$ cat src/rtl/irq_sequencer.sv
// irq_sequencer
//   Takes over the register file and data-memory port from the execute FSM
//   to run interrupt entry (push PC, push SR, clear SR, fetch vector, load PC)
//   and RETI (pop SR, pop PC). The execute FSM yields both resources while
//   busy=1.
//
// Ports
//   clk, srst       clock (rising edge); asynchronous active-high reset
//   irq[NIRQ]       level-sensitive requests, index 0 has highest priority
//   boundary        instruction boundary; sequences may only start here
//   reti            one-cycle strobe from the RETI decoder
//   flags           current SR (bit 3 = GIE)
//   busy            sequence in progress
//   irq_ack         one-hot pulse in the cycle PC is loaded from the vector
//   regno, store, data_in, As, bytemode, post_inc, sp_dec, reg_value
//                   register file control and read-back
//   mem_addr, mem_wdata, mem_we, mem_re, mem_rdata, mem_ready
//                   data-memory port; mem_ready completes the access
module irq_sequencer #(
    parameter int          NIRQ     = 8,
    parameter logic [15:0] VEC_BASE = 16'hFFE0
) (
    input  logic            clk,
    input  logic            srst,
    input  logic [NIRQ-1:0] irq,
    input  logic            boundary,
    input  logic            reti,
    input  logic [15:0]     flags,
    output logic            busy,
    output logic [NIRQ-1:0] irq_ack,
    output logic [3:0]      regno,
    output logic            store,
    output logic [15:0]     data_in,
    output logic [1:0]      As,
    output logic            bytemode,
    output logic            post_inc,
    output logic            sp_dec,
    input  logic [15:0]     reg_value,
    output logic [15:0]     mem_addr,
    output logic [15:0]     mem_wdata,
    output logic            mem_we,
    output logic            mem_re,
    input  logic [15:0]     mem_rdata,
    input  logic            mem_ready
);

    localparam int IW = (NIRQ > 1) ? $clog2(NIRQ) : 1;

    localparam logic [3:0] REG_PC = 4'd0;
    localparam logic [3:0] REG_SP = 4'd1;
    localparam logic [3:0] REG_SR = 4'd2;

    localparam logic [3:0] S_IDLE    = 4'd0;
    localparam logic [3:0] S_RD_PC   = 4'd1;
    localparam logic [3:0] S_PUSH_PC = 4'd2;
    localparam logic [3:0] S_RD_SR   = 4'd3;
    localparam logic [3:0] S_PUSH_SR = 4'd4;
    localparam logic [3:0] S_CLR_SR  = 4'd5;
    localparam logic [3:0] S_RD_VEC  = 4'd6;
    localparam logic [3:0] S_LD_PC   = 4'd7;
    localparam logic [3:0] S_POP_SR  = 4'd8;
    localparam logic [3:0] S_INC1    = 4'd9;
    localparam logic [3:0] S_WR_SR   = 4'd10;
    localparam logic [3:0] S_POP_PC  = 4'd11;
    localparam logic [3:0] S_INC2    = 4'd12;
    localparam logic [3:0] S_WR_PC   = 4'd13;

    logic [3:0]    state_reg;
    logic [3:0]    state_next;
    logic [15:0]   pc_q;
    logic [15:0]   sr_q;
    logic [15:0]   vec_q;
    logic [IW-1:0] idx_q;
    logic [IW-1:0] irq_idx;
    logic          start_entry;
    logic [15:0]   vec_addr;

    // Lowest set index wins: scan from the top so the last hit is the lowest.
    always_comb begin
        irq_idx = '0;
        for (int i = NIRQ - 1; i >= 0; i--) begin
            if (irq[i]) irq_idx = IW'(i);
        end
    end

    assign start_entry = boundary & flags[3] & (|irq);
    assign vec_addr    = VEC_BASE + 16'({idx_q, 1'b0});

    always_comb begin
        state_next = state_reg;
        case (state_reg)
            S_IDLE: begin
                // Entry takes precedence; a coincident reti is dropped.
                if (start_entry)  state_next = S_RD_PC;
                else if (reti)    state_next = S_POP_SR;
            end
            S_RD_PC:   state_next = S_PUSH_PC;
            S_PUSH_PC: if (mem_ready) state_next = S_RD_SR;
            S_RD_SR:   state_next = S_PUSH_SR;
            S_PUSH_SR: if (mem_ready) state_next = S_CLR_SR;
            S_CLR_SR:  state_next = S_RD_VEC;
            S_RD_VEC:  if (mem_ready) state_next = S_LD_PC;
            S_LD_PC:   state_next = S_IDLE;
            S_POP_SR:  if (mem_ready) state_next = S_INC1;
            S_INC1:    state_next = S_WR_SR;
            S_WR_SR:   state_next = S_POP_PC;
            S_POP_PC:  if (mem_ready) state_next = S_INC2;
            S_INC2:    state_next = S_WR_PC;
            S_WR_PC:   state_next = S_IDLE;
            default:   state_next = S_IDLE;
        endcase
    end

    always_ff @(posedge clk or posedge srst) begin
        if (srst) begin
            state_reg <= S_IDLE;
            pc_q      <= '0;
            sr_q      <= '0;
            vec_q     <= '0;
            idx_q     <= '0;
        end else begin
            state_reg <= state_next;
            case (state_reg)
                S_IDLE:   if (start_entry) idx_q <= irq_idx;
                S_RD_PC:  pc_q <= reg_value;
                S_RD_SR:  sr_q <= reg_value;
                S_RD_VEC: if (mem_ready) vec_q <= mem_rdata;
                S_POP_SR: if (mem_ready) sr_q <= mem_rdata;
                S_POP_PC: if (mem_ready) pc_q <= mem_rdata;
                default: ;
            endcase
        end
    end

    // Outputs are a pure decode of state, so an asynchronous reset forces
    // them all to zero immediately.
    always_comb begin
        busy      = (state_reg != S_IDLE);
        regno     = REG_PC;
        store     = 1'b0;
        data_in   = '0;
        post_inc  = 1'b0;
        sp_dec    = 1'b0;
        mem_addr  = '0;
        mem_wdata = '0;
        mem_we    = 1'b0;
        mem_re    = 1'b0;
        case (state_reg)
            S_RD_PC: regno = REG_PC;
            S_PUSH_PC, S_PUSH_SR: begin
                // sp_dec stays high through wait states; the register file
                // decrements once per rising edge of sp_dec, and reg_value
                // already reflects the decremented SP.
                regno     = REG_SP;
                sp_dec    = 1'b1;
                mem_we    = 1'b1;
                mem_addr  = reg_value;
                mem_wdata = (state_reg == S_PUSH_PC) ? pc_q : sr_q;
            end
            S_RD_SR: regno = REG_SR;
            S_CLR_SR: begin
                regno = REG_SR;
                store = 1'b1;
            end
            S_RD_VEC: begin
                mem_re   = 1'b1;
                mem_addr = vec_addr;
            end
            S_LD_PC: begin
                regno   = REG_PC;
                store   = 1'b1;
                data_in = vec_q;
            end
            S_POP_SR, S_POP_PC: begin
                regno    = REG_SP;
                mem_re   = 1'b1;
                mem_addr = reg_value;
            end
            S_INC1, S_INC2: begin
                regno    = REG_SP;
                post_inc = 1'b1;
            end
            S_WR_SR: begin
                regno   = REG_SR;
                store   = 1'b1;
                data_in = sr_q;
            end
            S_WR_PC: begin
                regno   = REG_PC;
                store   = 1'b1;
                data_in = pc_q;
            end
            default: ;
        endcase
    end

    assign As       = 2'b00;
    assign bytemode = 1'b0;

    genvar gi;
    generate
        for (gi = 0; gi < NIRQ; gi++) begin : g_ack
            assign irq_ack[gi] = (state_reg == S_LD_PC) && (idx_q == IW'(gi));
        end
    endgenerate

endmodule

$ cat config.mk
export PLATFORM = ihp-sg13g2
export DESIGN_NAME = irq_sequencer
export DESIGN_NICKNAME = d
export VERILOG_FILES = /design/src/rtl/irq_sequencer.sv
export SDC_FILE = /design/constraint.sdc
export NUM_CORES = 1
export LEC_CHECK = 0
export BUFFER_PORTS_ARGS = -buffer_cell sg13g2_buf_2
export CAP_MARGIN = 20
export CORE_ASPECT_RATIO = 0.7
export CORE_MARGIN = 17
export CORE_UTILIZATION = 30
export CTS_CLUSTER_SIZE = 6
export DETAILED_ROUTE_END_ITERATION = 12
export PLACE_DENSITY = 0.48
export SLEW_MARGIN = 10
export SYNTH_ARGS = -nofsm -noshare
export SYNTH_HDL_FRONTEND = slang
export SYNTH_SLANG_ARGS = --single-unit
$ cat constraint.sdc
create_clock -name clk -period 2 [get_ports clk]
set_clock_uncertainty 0.2 [all_clocks]
set_input_delay 0.1 -clock clk [delete_from_list [all_inputs] [get_ports clk]]
set_output_delay 0.1 -clock clk [all_outputs]
set_load 0.005 [all_outputs]
* Word level (Yosys, flattened, before mapping)
Index checks and enable logic that the tools add are counted.
** Operators by class
- Multiplexer cells :: 28
- Bitwise operators :: 2
- Equal/unequal tests :: 26
- Reductions and logical operators :: 26
- Add/sub/neg operators :: 1
** Operators with widths (count)
- $pmux W16 S2 :: 3
- $mux W16 :: 3
- $pmux W16 S3 :: 1
- $pmux W4 S12 :: 1
- $mux W4 :: 7
- $eq A4 B4 Y1 const B :: 6
- $mux W3 :: 8
- $eq A4 B3 Y1 const B :: 4
- $eq A3 B3 Y1 const B :: 4
- $ne A2 B2 Y1 const B :: 5
- $eq A4 B2 Y1 const B :: 2
- $logic_and A1 B1 Y1 :: 8
- $reduce_and A2 Y1 :: 4
- $reduce_or A4 Y1 :: 2
- $reduce_or A8 Y1 :: 1
- $add A6 B5 Y7 const A :: 1
- $eq A3 B2 Y1 const B :: 2
- $reduce_and A6 Y1 :: 1
- $reduce_or A3 Y1 :: 2
- $reduce_or A6 Y1 :: 1
- $eq A4 B1 Y1 const B :: 1
- $logic_not A4 Y1 :: 1
- $mux W1 :: 4
- $pmux W2 S2 :: 1
- 7 further kinds :: 10
** Storage, ports and cells
- Flip-flop bits (word level) :: 55
- Word-level logic and storage cells :: 88

* Logic depth before layout (Yosys ltp)
Gate-level depths: netlist of run 1.
- Depth in word-level cells :: 8
- Mapped depth :: 8

* Worst setup path after synthesis of run 1
OpenSTA, ideal clock, no wires.
- Kind :: register to register
- From :: register state_reg[0]
- To :: register pc_q[0]
- Cell stages (with the launch flop) :: 8
- Buffers on the path :: 3
- Arrival time :: 988 ps
- Required time :: 1678 ps
- Slack :: 690 ps
- Cells stage by stage :: dfrbpq_1 buf_4 nand2_1 nor2_1 buf_2 buf_4 mux2_1 mux2_1
** On the way
- Word-level cells in the longest chain between the ends :: 3
- Elaborated cells on any way between the ends :: 6
- Those cells by class :: eq/ne: 3; mux: 1; reduce/logical: 2
** RTL lines
- start: declaration :: RTL line 68 : logic [3:0] state_reg;
- start signal: assignment :: RTL line 122 : state_reg <= state_next;
- $eq A4 B4 Y1 / $eq A4 B1 Y1 (equally long branches) :: RTL line 123 : case (state_reg)
- $ne A2 B2 Y1 (no line) / $reduce_bool A2 Y1 (equally long branches)
- $reduce_and A2 Y1 (no line)
- end signal: assignment :: RTL line 125 : S_RD_PC: pc_q <= reg_value;
- end signal: assignment :: RTL line 129 : S_POP_PC: if (mem_ready) pc_q <= mem_rdata;
- end: declaration :: RTL line 70 : logic [15:0] pc_q;
Parallel ways exist; a longest one is shown, timed or not.
A chain may end at the register's enable or synchronous reset.

* Worst setup path in the final report of run 1
- From :: register state_reg[2]
- To :: output mem_addr[7]
** On the way
- Word-level cells in the longest chain between the ends :: 3
- Elaborated cells on any way between the ends :: 7
- Those cells by class :: eq/ne: 5; mux: 1; reduce/logical: 1
** RTL lines
- $eq A4 B2 Y1, or another cell as far along :: RTL line 148 : case (state_reg)
- $reduce_or A4 Y1 (no line)
- $pmux W16 S2 (*) :: RTL line 148
- end: declaration :: RTL line 39 : output logic [15:0] mem_addr,
Every way passes the cells marked *; elsewhere a longest branch is shown, timed or not.

==> impl_metrics.csv, run 1 <==
group,metric,value,unit
sta,fin_crit,1.813,ns
flow_run,drv_cap,0,
logic_synthesis,synth_area,0.006503,mm^2
die,die_h,157.2,um
layout,antenna_cells,0,
clock_tree,cts_resized,0,
global_route,grt_pass1_vias,3470,
die,fp.dieW,210.0,um
sta,drv_fanout,0,
logic_synthesis,avgSynthCellArea,16.72,um^2
sta,whs,0.01819,ns
sta,tightest_slew,0.3589,ns
routing,drcViolationCount,0,
routing,routedWlPerCell,31.12,um
die,rows,32,
layout,finalNetCount,605,
global_route,grt_pass1_wl,25.29,mm
pwr,p_leak,0.8688,uW
global_route,busiest_layer,"Metal2",
routing,wl,16.90,mm
layout,fillers,1375,
logic_synthesis,synthDistinctLibCells,31,
routing,ant_nets,0,
clock_tree,ctsLongestPathBuffers,2,
logic_synthesis,synth-compound-area-share,13.27,%
pwr,pwr-share-clk,11.5,%
pwr,peakVddDrop,12540,uV
die,initial_core_util,30.60,%
routing,drt-initial-drc-count,124,
sta,finalSetupTns,0,ns
die,fp.coreArea,0.02125,mm^2
critical_path,startpoint_type,"flop",
critical_path,path_class,"reg2out",
logic_synthesis,ys_seq_area_share,41.44,%
critical_path,crit_arrival,1.51,ns
logic_synthesis,yosys.area_share.simple,13.14,%
global_route,metal3_usage,12.37,%
clock_tree,cts_tree,"done",
pwr,switching_share,30.35,%
routing,viasPerCell,5.919,
layout,syn2layout_area_growth,23.55,%
run_status,status,"complete, no violations",
pwr,switchingPower,1628,uW
logic_synthesis,synth_comb_area_leader,"multiplexers",
layout,seqCellArea,0.002694,mm^2
clock_tree,clock_sinks,55,
global_route,grt-ovfl-total,0,
sta,setup_violations,0,
pwr,internal_power,3735,uW
pwr,p_comb_share,41.9,%
placed_design,port_buffers,109,
routing,vias,3214,
pwr,p_per_area,667.6,mW/mm^2
logic_synthesis,synth_mux_area_share,22.88,%
placed_design,place_ws,0.2159,ns
placed_design,hpwl,13.33,mm
critical_path,path_delay_family,"simple AND/OR/NAND/NOR gates",
critical_path,cpMaxStageDelayCell,"dfrbpq_1",
layout,utilization,37.81,%
logic_synthesis,synth_xor_area_share,0.4465,%
layout,multi_input_area,0.003235,mm^2
global_route,grt_usage,6.846,%
clock_tree,numCtsBuffers,9,
clock_tree,clk_latency,0.18,ns
pwr,seqPwrFrac,46.6,%
logic_synthesis,yosysWarnings,1,
critical_path,cp-end-kind,"output port",
sta,timing.final.crit_share,90.65,%
logic_synthesis,synthCells,389,
logic_synthesis,synth_top_area_share,41.44,%
die,ioPinCount,130,
clock_tree,clk_pin_slew_worst_paths,0.04,ns
sta,fmax,551.6,MHz
global_route,grt_use_metal2,15.30,%
clock_tree,clockRootBuffer,"buf_8",
layout,drive_gt1_share,23.94,%
critical_path,cp_cell_sequence,"buf_1 > nor2_1 > nand2_1 > nand3_1 > buf_2 > buf_1 > a21o_1 > buf_2",
critical_path,crit_buf_inv,4,
logic_synthesis,synth-seq-cells,55,
logic_synthesis,synth.area.top_cells,"dfrbpq_1, mux2_1, nand2_1",
hold_path,min_path_type,"in2reg",
placed_design,gp_congestion,0.5087,
logic_synthesis,yosysTopAreaCell,"dfrbpq_1",
global_route,antenna_found_initial,0,
logic_synthesis,synthFlopType,"dfrbpq_1",
die,taps,0,
critical_path,path_max_fanout,8,
critical_path,slowest_delay,0.23,ns
sta,grt_setup_unrepaired,"no",
sta,layout_setup_ws,0.1871,ns
sta,finalHoldViolations,0,
global_route,grt_max_degree,9,
sta,slew_violations,0,
die,dieArea,0.03300,mm^2
clock_tree,cts_htree_levels,3,
sta,maxSlewHeadroom,85.68,%
critical_path,worstPathRequired,1.70,ns
global_route,grtUsagemetal4,0.05594,%
layout,largestRegisters,"pc_q: 16 flops, sr_q: 16 flops, vec_q: 16 flops",
routing,drt_first_pass_iters,4,
[cells in the mapped netlist, types with 2 or more instances]
library cell and number:
mux2_1 82, dfrbpq_1 55, nand2_1 46, o21ai_1 28, a21oi_1 24, inv_1 23, a22oi_1 17, a21o_1 14
buf_1 13, buf_2 13, nor2_1 13, buf_4 11, and2_1 9, nor2b_1 7, nand2b_1 6, nor3_1 5
nand3_1 3, a221oi_1 2, and3_1 2, nor2b_2 2, or2_1 2, or4_1 2, xnor2_1 2
[area by class of cell]
cell class	count	area share, %
inverter	23	1.558
sequential	55	33.54
clock inverter	1	0.06775
timing repair buffer	179	21.48
tie	5	0.4517
clock buffer	9	2.642
multi-input combinational	271	40.27
[cell usage in the layout (no fill, tap or decap)]
master / count
a21o_1: 14
a21oi_1: 24
a221oi_1: 2
a22oi_1: 17
and2_1: 9
and3_1: 2
buf_1: 40
buf_2: 116
buf_8: 10
dfrbpq_1: 55
dlygate4sd3_1: 22
inv_1: 24
mux2_1: 82
nand2_1: 46
nand2_2: 1
nand2b_1: 6
nand3_1: 3
nand4_1: 1
nor2_1: 13
nor2_2: 1
nor2b_1: 7
nor2b_2: 2
nor3_1: 5
nor4_1: 1
o21ai_1: 28
or2_1: 2
or3_1: 1
or4_1: 2
tielo: 5
xnor2_1: 2
[kinds of logic after synthesis]
family / after synthesis
and+or+nand+nor: 102
AOI/OAI and AO/OA: 85
muxes: 82
buffers and inverters: 62
DFF: 55
xor gates and xnor gates: 2
other: 1
[routing by layer]
metal | vias to the layer above | routed length [um] | share of wire [%]
Metal4 | 0 | 230 | 1.4
Metal5 | - | 0 | 0
Metal1 | 1680 | - | -
Metal2 | 1494 | 8036 | 48
Metal3 | 40 | 8631 | 51
[power by group through the flow]
stage / Combinational [uW] / Clock [uW] / Sequential [uW]
CTS: 2250 / 627 / 2500
global placement: 2200 / 0 / 2510
finish: 2250 / 615 / 2500
global route: 2500 / 663 / 2560
detailed placement: 2210 / 0 / 2520
floorplan: 1540 / 0 / 2410
[worst min-delay path: stages]
cell	delay, ns
buf_2	0.06
mux2_1	0.09
mux2_1	0.08
[through the flow]
| step | power [uW] | instances | area [um^2] |
|---|---|---|---|
| 6_report | 5363 | 543 | 8034 |
| 3_5_place_dp | 4727 | 508 | 7434 |
| 2_1_floorplan | 3946 | 393 | 6532 |
| 4_1_cts | 5379 | 540 | 8011 |
| 3_3_place_gp | 4712 | 508 | 7434 |
| 5_1_grt | 5720 | 543 | 8034 |
[worst paths after layout]
| path | from | to | slack [ns] | depth (start not counted) |
|---|---|---|---|---|
| max | state_reg[2] | mem_addr[7] | 0.19 | 8 |
| min | reg_value[10] | sr_q[10] | 0.02 | 3 |
| max reg2reg | state_reg[2] | sr_q[13] | 0.32 | 6 |
| min reg2reg | vec_q[1] | vec_q[1] | 0.12 | 1 |
| max in group asynchronous | srst | sr_q[2] | 1.02 | 4 |
| min in group asynchronous | srst | sr_q[12] | 0.10 | 2 |
[repair_timing]
action / 4_1_cts / 5_1_grt
setup buffers: 0 / 3
endpoints found under the hold margin: 20 / 0
hold buffers: 22 / 0
setup endpoints to repair: 0 / 13
Power figures use the tool's default switching activity.
==> run 2, diff against run 1 <==
--- a/config.mk
+++ b/config.mk
@@ -5,6 +5,7 @@
 export SDC_FILE = /design/constraint.sdc
 export NUM_CORES = 1
 export LEC_CHECK = 0
+export ABC_AREA = 1
 export BUFFER_PORTS_ARGS = -buffer_cell sg13g2_buf_2
 export CAP_MARGIN = 20
 export CORE_ASPECT_RATIO = 0.7
==> run 2 against run 1 <==
Compared with the run above: sequential power down 2%; non-clock buffer count increased by 10; worst hold slack got worse by 0.0029 ns; clock-buffer cell count did not move; largest power group unchanged; via count rose by 20%; flip-flop and latch count stayed put; sequential share of layout area down 1.5 points.
==> impl_metrics.csv, run 2 <==
group,metric,value,unit
routing,drt-initial-drc-count,125,
critical_path,path_class,"reg2out",
clock_tree,numCtsBuffers,9,
layout,mostFrequentLayoutCells,"nand2_1, buf_2, o21ai_1",
logic_synthesis,synth_xor_area_share,0,%
placed_design,gp_congestion,0.4950,
layout,multi_input_area,0.003213,mm^2
critical_path,startpoint_type,"flop",
routing,vias,3871,
logic_synthesis,yosysTopAreaCell,"dfrbpq_1",
die,die_h,159.5,um
global_route,grt_max_degree,9,
die,initial_core_util,31.19,%
sta,timing.final.crit_share,89.07,%
routing,routedWlPerCell,26.30,um
clock_tree,ctsLongestPathBuffers,2,
layout,antenna_cells,0,
critical_path,cp-end-kind,"output port",
pwr,internal_power,3429,uW
sta,slew_violations,0,
sta,finalHoldViolations,0,
pwr,seqPwrFrac,47.1,%
sta,grt_setup_unrepaired,"no",
sta,layout_setup_ws,0.2186,ns
logic_synthesis,synthDistinctLibCells,23,
clock_tree,clock_sinks,55,
run_status,status,"complete, no violations",
clock_tree,cts_htree_levels,3,
global_route,grtUsagemetal4,0.2048,%
clock_tree,clockRootBuffer,"buf_8",
clock_tree,clk_pin_slew_worst_paths,0.03,ns
global_route,grt_use_metal2,14.85,%
layout,largestRegisters,"pc_q: 16 flops, sr_q: 16 flops, vec_q: 16 flops",
hold_path,min_path_type,"in2reg",
routing,metal2Wirelength,8.734,mm
pwr,switchingPower,1791,uW
logic_synthesis,ys_seq_area_share,39.89,%
logic_synthesis,yosysWarnings,1,
critical_path,path_max_fanout,8,
routing,drcViolationCount,0,
routing,wl_metal4,303,um
die,dieArea,0.03404,mm^2
pwr,peakVddDrop,5852,uV
logic_synthesis,synth.area.top_cells,"dfrbpq_1, nand2_1, o21ai_1",
global_route,grt_usage,7.020,%
logic_synthesis,synth_comb_area_leader,"simple AND/OR/NAND/NOR gates",
sta,drv_fanout,0,
placed_design,hpwl,14.42,mm
clock_tree,cts_setup_buffers,0,
logic_synthesis,synth-compound-area-share,20.84,%
routing,wl_metal3,8.999,mm
logic_synthesis,netlist_top_cells_count,"nand2_1, o21ai_1, dfrbpq_1, inv_1, a21oi_1",
logic_synthesis,synth-seq-cells,55,
placed_design,place_ws,0.2880,ns
global_route,busiest_layer,"Metal2",
logic_synthesis,synthFlopType,"dfrbpq_1",
global_route,antenna_found_initial,0,
layout,syn2layout_area_growth,24.60,%
pwr,switching_share,34.31,%
layout,seqCellArea,0.002694,mm^2
global_route,grt-ovfl-total,0,
critical_path,crit_buf_inv,4,
routing,ant_nets,0,
pwr,p_leak,0.8650,uW
logic_synthesis,synth_top_area_share,39.89,%
critical_path,crit_arrival,1.48,ns
layout,drive_gt1_share,25.36,%
pwr,p_comb_share,41.3,%
critical_path,worstPathRequired,1.70,ns
sta,fmax,561.4,MHz
critical_path,cp_common_cell,"buf_2",
critical_path,cpMaxStageDelayCell,"dfrbpq_1",
placed_design,port_buffers,109,
pwr,pwr-share-clk,11.5,%
global_route,metal3_usage,13.14,%
routing,viasPerCell,5.643,
die,fp.dieW,213.4,um
layout,fillers,1456,
sta,fin_crit,1.781,ns
routing,wl,18.04,mm
clock_tree,cts_tree,"done",
sta,finalSetupTns,0,ns
die,taps,0,
flow_run,drv_cap,0,
die,fp.coreArea,0.02166,mm^2
logic_synthesis,synth_mux_area_share,0,%
sta,tightest_slew,0.4130,ns
clock_tree,clk_latency,0.18,ns
logic_synthesis,yosys.area_share.simple,26.67,%
logic_synthesis,synth.most_common_cell,"nand2_1",
pwr,p_per_area,620.4,mW/mm^2
critical_path,path_delay_family,"buffers and inverters",
logic_synthesis,synth_area,0.006755,mm^2
global_route,grt_pass1_vias,4150,
routing,drt_first_pass_iters,4,
layout,finalNetCount,748,
critical_path,slowest_delay,0.24,ns
sta,setup_violations,0,
critical_path,cp_cell_sequence,"inv_2 > nand2_1 > inv_1 > a21oi_1 > nand2_2 > buf_2 > a21o_1 > buf_2",
logic_synthesis,synthCells,519,
die,ioPinCount,130,
sta,maxSlewHeadroom,83.53,%
layout,final_common_cell,"nand2_1",
logic_synthesis,avgSynthCellArea,13.02,um^2
global_route,grt_pass1_wl,27.54,mm
die,rows,32,
run 2: changes by cell type after synthesis, moves of 15 or more:
cell and delta:
nor2_1 +18, mux2_1 -82, a22oi_1 -15, nor2_2 +20, nand2_1 +88, inv_1 +31, o21ai_1 +49, nand3_1 +16
run 2: stage by stage:
step / hold WS, ns / instances / total power (uW) / cell area, um^2 / utilization (%)
after floorplan: 0.02581 / 523 / 3891 / 6784 / -
after global placement: 0.07818 / 641 / 4589 / 7624 / 35.20
after CTS: 0.002534 / 686 / 5276 / 8413 / 38.85
after global routing: 0.02057 / 686 / 5604 / 8417 / 38.87
after detailed placement: 0.08323 / 641 / 4605 / 7624 / 35.20
final: 0.01524 / 686 / 5222 / 8417 / 38.87
run 2: logic make-up after synthesis:
group,after synthesis
AOI/OAI and AO/OA,142
buffers and inverters,95
DFF,55
other,1
and+or+nand+nor,226
run 2: final timing paths:
| check | startpoint | to | slack (ns) | depth (start not counted) |
|---|---|---|---|---|
| max | state_reg[3] | mem_addr[15] | 0.22 | 8 |
| min | irq[2] | idx_q[2] | 0.02 | 4 |
| max reg2reg | state_reg[0] | pc_q[4] | 0.39 | 8 |
| min reg2reg | vec_q[12] | vec_q[12] | 0.09 | 2 |
| max in group asynchronous | srst | pc_q[11] | 1.05 | 4 |
| min in group asynchronous | srst | sr_q[2] | 0.07 | 2 |
run 2: routing by layer:
metal / part of all wire (%) / vias up
Metal1: - / 2022
Metal2: 48 / 1797
Metal3: 50 / 50
Metal4: 1.7 / 2
Metal5: 0.028 / -
run 2: what timing repair did:
item,CTS,global route
endpoints found under the hold margin,50,0
endpoints found under the setup margin,0,8
resized for setup,0,1
hold buffers,35,0
run 2: cell type report:
type	count	area share, %
Clock buffer	9	2.522
Clock inverter	1	0.06467
Inverter	59	4.009
Multi-Input combinational cell	368	38.18
Sequential cell	55	32.01
Tie cell	5	0.4311
Timing Repair Buffer	189	22.79
run 2: power by group through the flow:
stage          Combinational [uW]  Sequential [uW]  Clock [uW]
6_report                     2160             2460         603
2_1_floorplan                1490             2400           0
3_5_place_dp                 2130             2470           0
5_1_grt                      2440             2510         653
3_3_place_gp                 2120             2470           0
4_1_cts                      2190             2460         620
run 2: worst reg2reg max path: cells and delay by family, from the launching register on:
family	cells	stage delay [ns]
and+or+nand+nor	4	0.48
buffers and inverters	2	0.33
DFF	1	0.24
AOI/OAI and AO/OA	2	0.24
==> run 3, diff against run 2 <==
--- a/config.mk
+++ b/config.mk
@@ -9,10 +9,10 @@
 export BUFFER_PORTS_ARGS = -buffer_cell sg13g2_buf_2
 export CAP_MARGIN = 20
 export CORE_ASPECT_RATIO = 0.7
-export CORE_MARGIN = 17
 export CORE_UTILIZATION = 30
 export CTS_CLUSTER_SIZE = 6
 export DETAILED_ROUTE_END_ITERATION = 12
+export HOLD_SLACK_MARGIN = 0.15
 export PLACE_DENSITY = 0.48
 export SLEW_MARGIN = 10
 export SYNTH_ARGS = -nofsm -noshare
==> run 3 against run 2 <==
Compared with the run above: via count grew 5.8%; clock power grew 2%; worst hold slack gained 0.14 ns; register-to-register slack lost 0.26 ns; largest power group is now combinational cells.
==> impl_metrics.csv, run 3 (synthesized netlist as in run 2, its figures left out) <==
group,metric,value,unit
placed_design,dp_cells,642,
placed_design,port_buffers,109,
routing,drcViolationCount,0,
global_route,grt_usage,7.410,%
critical_path,cp-end-kind,"flop",
clock_tree,clk_latency,0.18,ns
layout,finalNetCount,809,
layout,mostFrequentLayoutCells,"nand2_1, buf_2, dlygate4sd3_1",
critical_path,crit_arrival,1.79,ns
run_status,status,"complete, no violations",
routing,routedWlPerCell,25.36,um
global_route,grt_pass1_wl,29.10,mm
clock_tree,ctsLongestPathBuffers,2,
layout,drive_gt1_share,23.16,%
die,initial_core_util,31.19,%
die,die_h,160.5,um
pwr,p_leak,0.8308,uW
routing,drt_first_pass_iters,4,
critical_path,worstPathRequired,1.86,ns
sta,finalSetupTns,0,ns
clock_tree,clock_sinks,55,
placed_design,hpwl,14.31,mm
routing,wl,18.94,mm
die,rows,32,
critical_path,crit_buf_inv,4,
critical_path,cp_cell_sequence,"dlygate4sd3_1 > buf_2 > nor2_2 > nand2_2 > o21ai_1 > nor2_2 > nand2b_1 > dlygate4sd3_1 > o21ai_1 > dlygate4sd3_1",
placed_design,gp_congestion,0.5056,
sta,timing.final.crit_share,96.57,%
clock_tree,cts_htree_levels,3,
routing,vias,4097,
routing,ant_nets,0,
critical_path,slowest_delay,0.39,ns
die,dieArea,0.03441,mm^2
critical_path,cpMaxStageDelayCell,"dlygate4sd3_1",
die,fp.dieW,214.4,um
die,taps,0,
clock_tree,clk_pin_slew_worst_paths,0.03,ns
sta,setup_violations,0,
critical_path,path_max_fanout,4,
routing,drt-initial-drc-count,175,
pwr,peakVddDrop,6307,uV
sta,tightest_slew,0.5198,ns
global_route,antenna_found_initial,0,
global_route,grt-ovfl-total,0,
clock_tree,clockRootBuffer,"buf_8",
layout,multi_input_area,0.003224,mm^2
hold_path,min_path_type,"in2reg",
layout,antenna_cells,0,
clock_tree,cts_tree,"done",
die,fp.coreArea,0.02166,mm^2
sta,drv_fanout,0,
critical_path,path_class,"in2reg",
sta,whs,0.1545,ns
critical_path,cp_common_cell,"dlygate4sd3_1",
routing,viasPerCell,5.485,
sta,fmax,517.8,MHz
sta,fin_crit,1.931,ns
pwr,p_per_area,621.3,mW/mm^2
flow_run,drv_cap,0,
die,ioPinCount,130,
layout,largestRegisters,"pc_q: 16 flops, sr_q: 16 flops, vec_q: 16 flops",
layout,syn2layout_area_growth,38.49,%
global_route,grt_pass1_vias,4252,
sta,slew_violations,0,
sta,finalHoldViolations,0,
sta,layout_setup_ws,0.06863,ns
clock_tree,numCtsBuffers,9,
layout,fin_cells,747,
global_route,grt_max_degree,9,
sta,grt_setup_unrepaired,"no",
layout,fillers,1377,
critical_path,path_delay_family,"buffers and inverters",
layout,final_common_cell,"nand2_1",
sta,maxSlewHeadroom,79.27,%
critical_path,startpoint_type,"input pin",
placed_design,place_ws,0.2237,ns
layout,seqCellArea,0.002694,mm^2
[run 3: changes by cell type in the layout (fill, tap and decap cells not counted), sizes merged]
cell / change
dlygate4sd3: +55
buf: +5
dlygate4sd2: +1
[run 3: worst paths after layout]
check / start / to / slack [ns] / cells past startpoint
min in group asynchronous: srst / sr_q[2] / 0.46 / 3
setup / recovery: irq[1] / idx_q[0] / 0.07 / 10
max in group asynchronous: srst / state_reg[1] / 0.63 / 5
hold reg to reg: state_reg[0] / state_reg[0] / 0.16 / 2
setup reg to reg: state_reg[2] / idx_q[0] / 0.13 / 9
hold / removal: mem_ready / state_reg[2] / 0.15 / 6
[run 3: routing by layer]
metal,GRT usage [%],routed length (um),vias to the layer above
Metal5,0,0,-
Metal4,0,322,0
Metal3,12.85,8986,65
Metal2,17.14,9633,1883
Metal1,-,-,2149
[run 3: repair_timing]
item | in CTS | in global routing
hold buffers | 91 | 0
setup buffers | 0 | 4
endpoints found under the hold margin | 60 | 0
setup endpoints to repair | 0 | 9
resized for setup | 0 | 5
[run 3: layout make-up]
cell class / count / share of cell area (%)
repair buffers: 250 / 30.41
clock inverters: 1 / 0.05818
tie cells: 5 / 0.3879
clock buffers: 9 / 2.269
multi-input cells: 368 / 34.46
inverters: 59 / 3.607
flip-flops and latches: 55 / 28.80
[run 3: where the power goes]
group | switching (uW) | internal, uW
Sequential | 231 | 2200
Clock | 282 | 333
Combinational | 1380 | 1390
[run 3: per-stage QoR]
stage / power [uW] / instance area, um^2 / utilization [%]
finish: 5812 / 9355 / 43.20
detailed placement: 4588 / 7610 / 35.14
global placement: 4568 / 7610 / 35.14
floorplan: 3891 / 6784 / -
global route: 6236 / 9355 / 43.20
CTS: 5814 / 9313 / 43.00
[run 3: worst min-delay path: cells and delay by family]
family                 cells  cell delay, ns
and+or+nand+nor            4            0.28
buffers and inverters      2            0.13
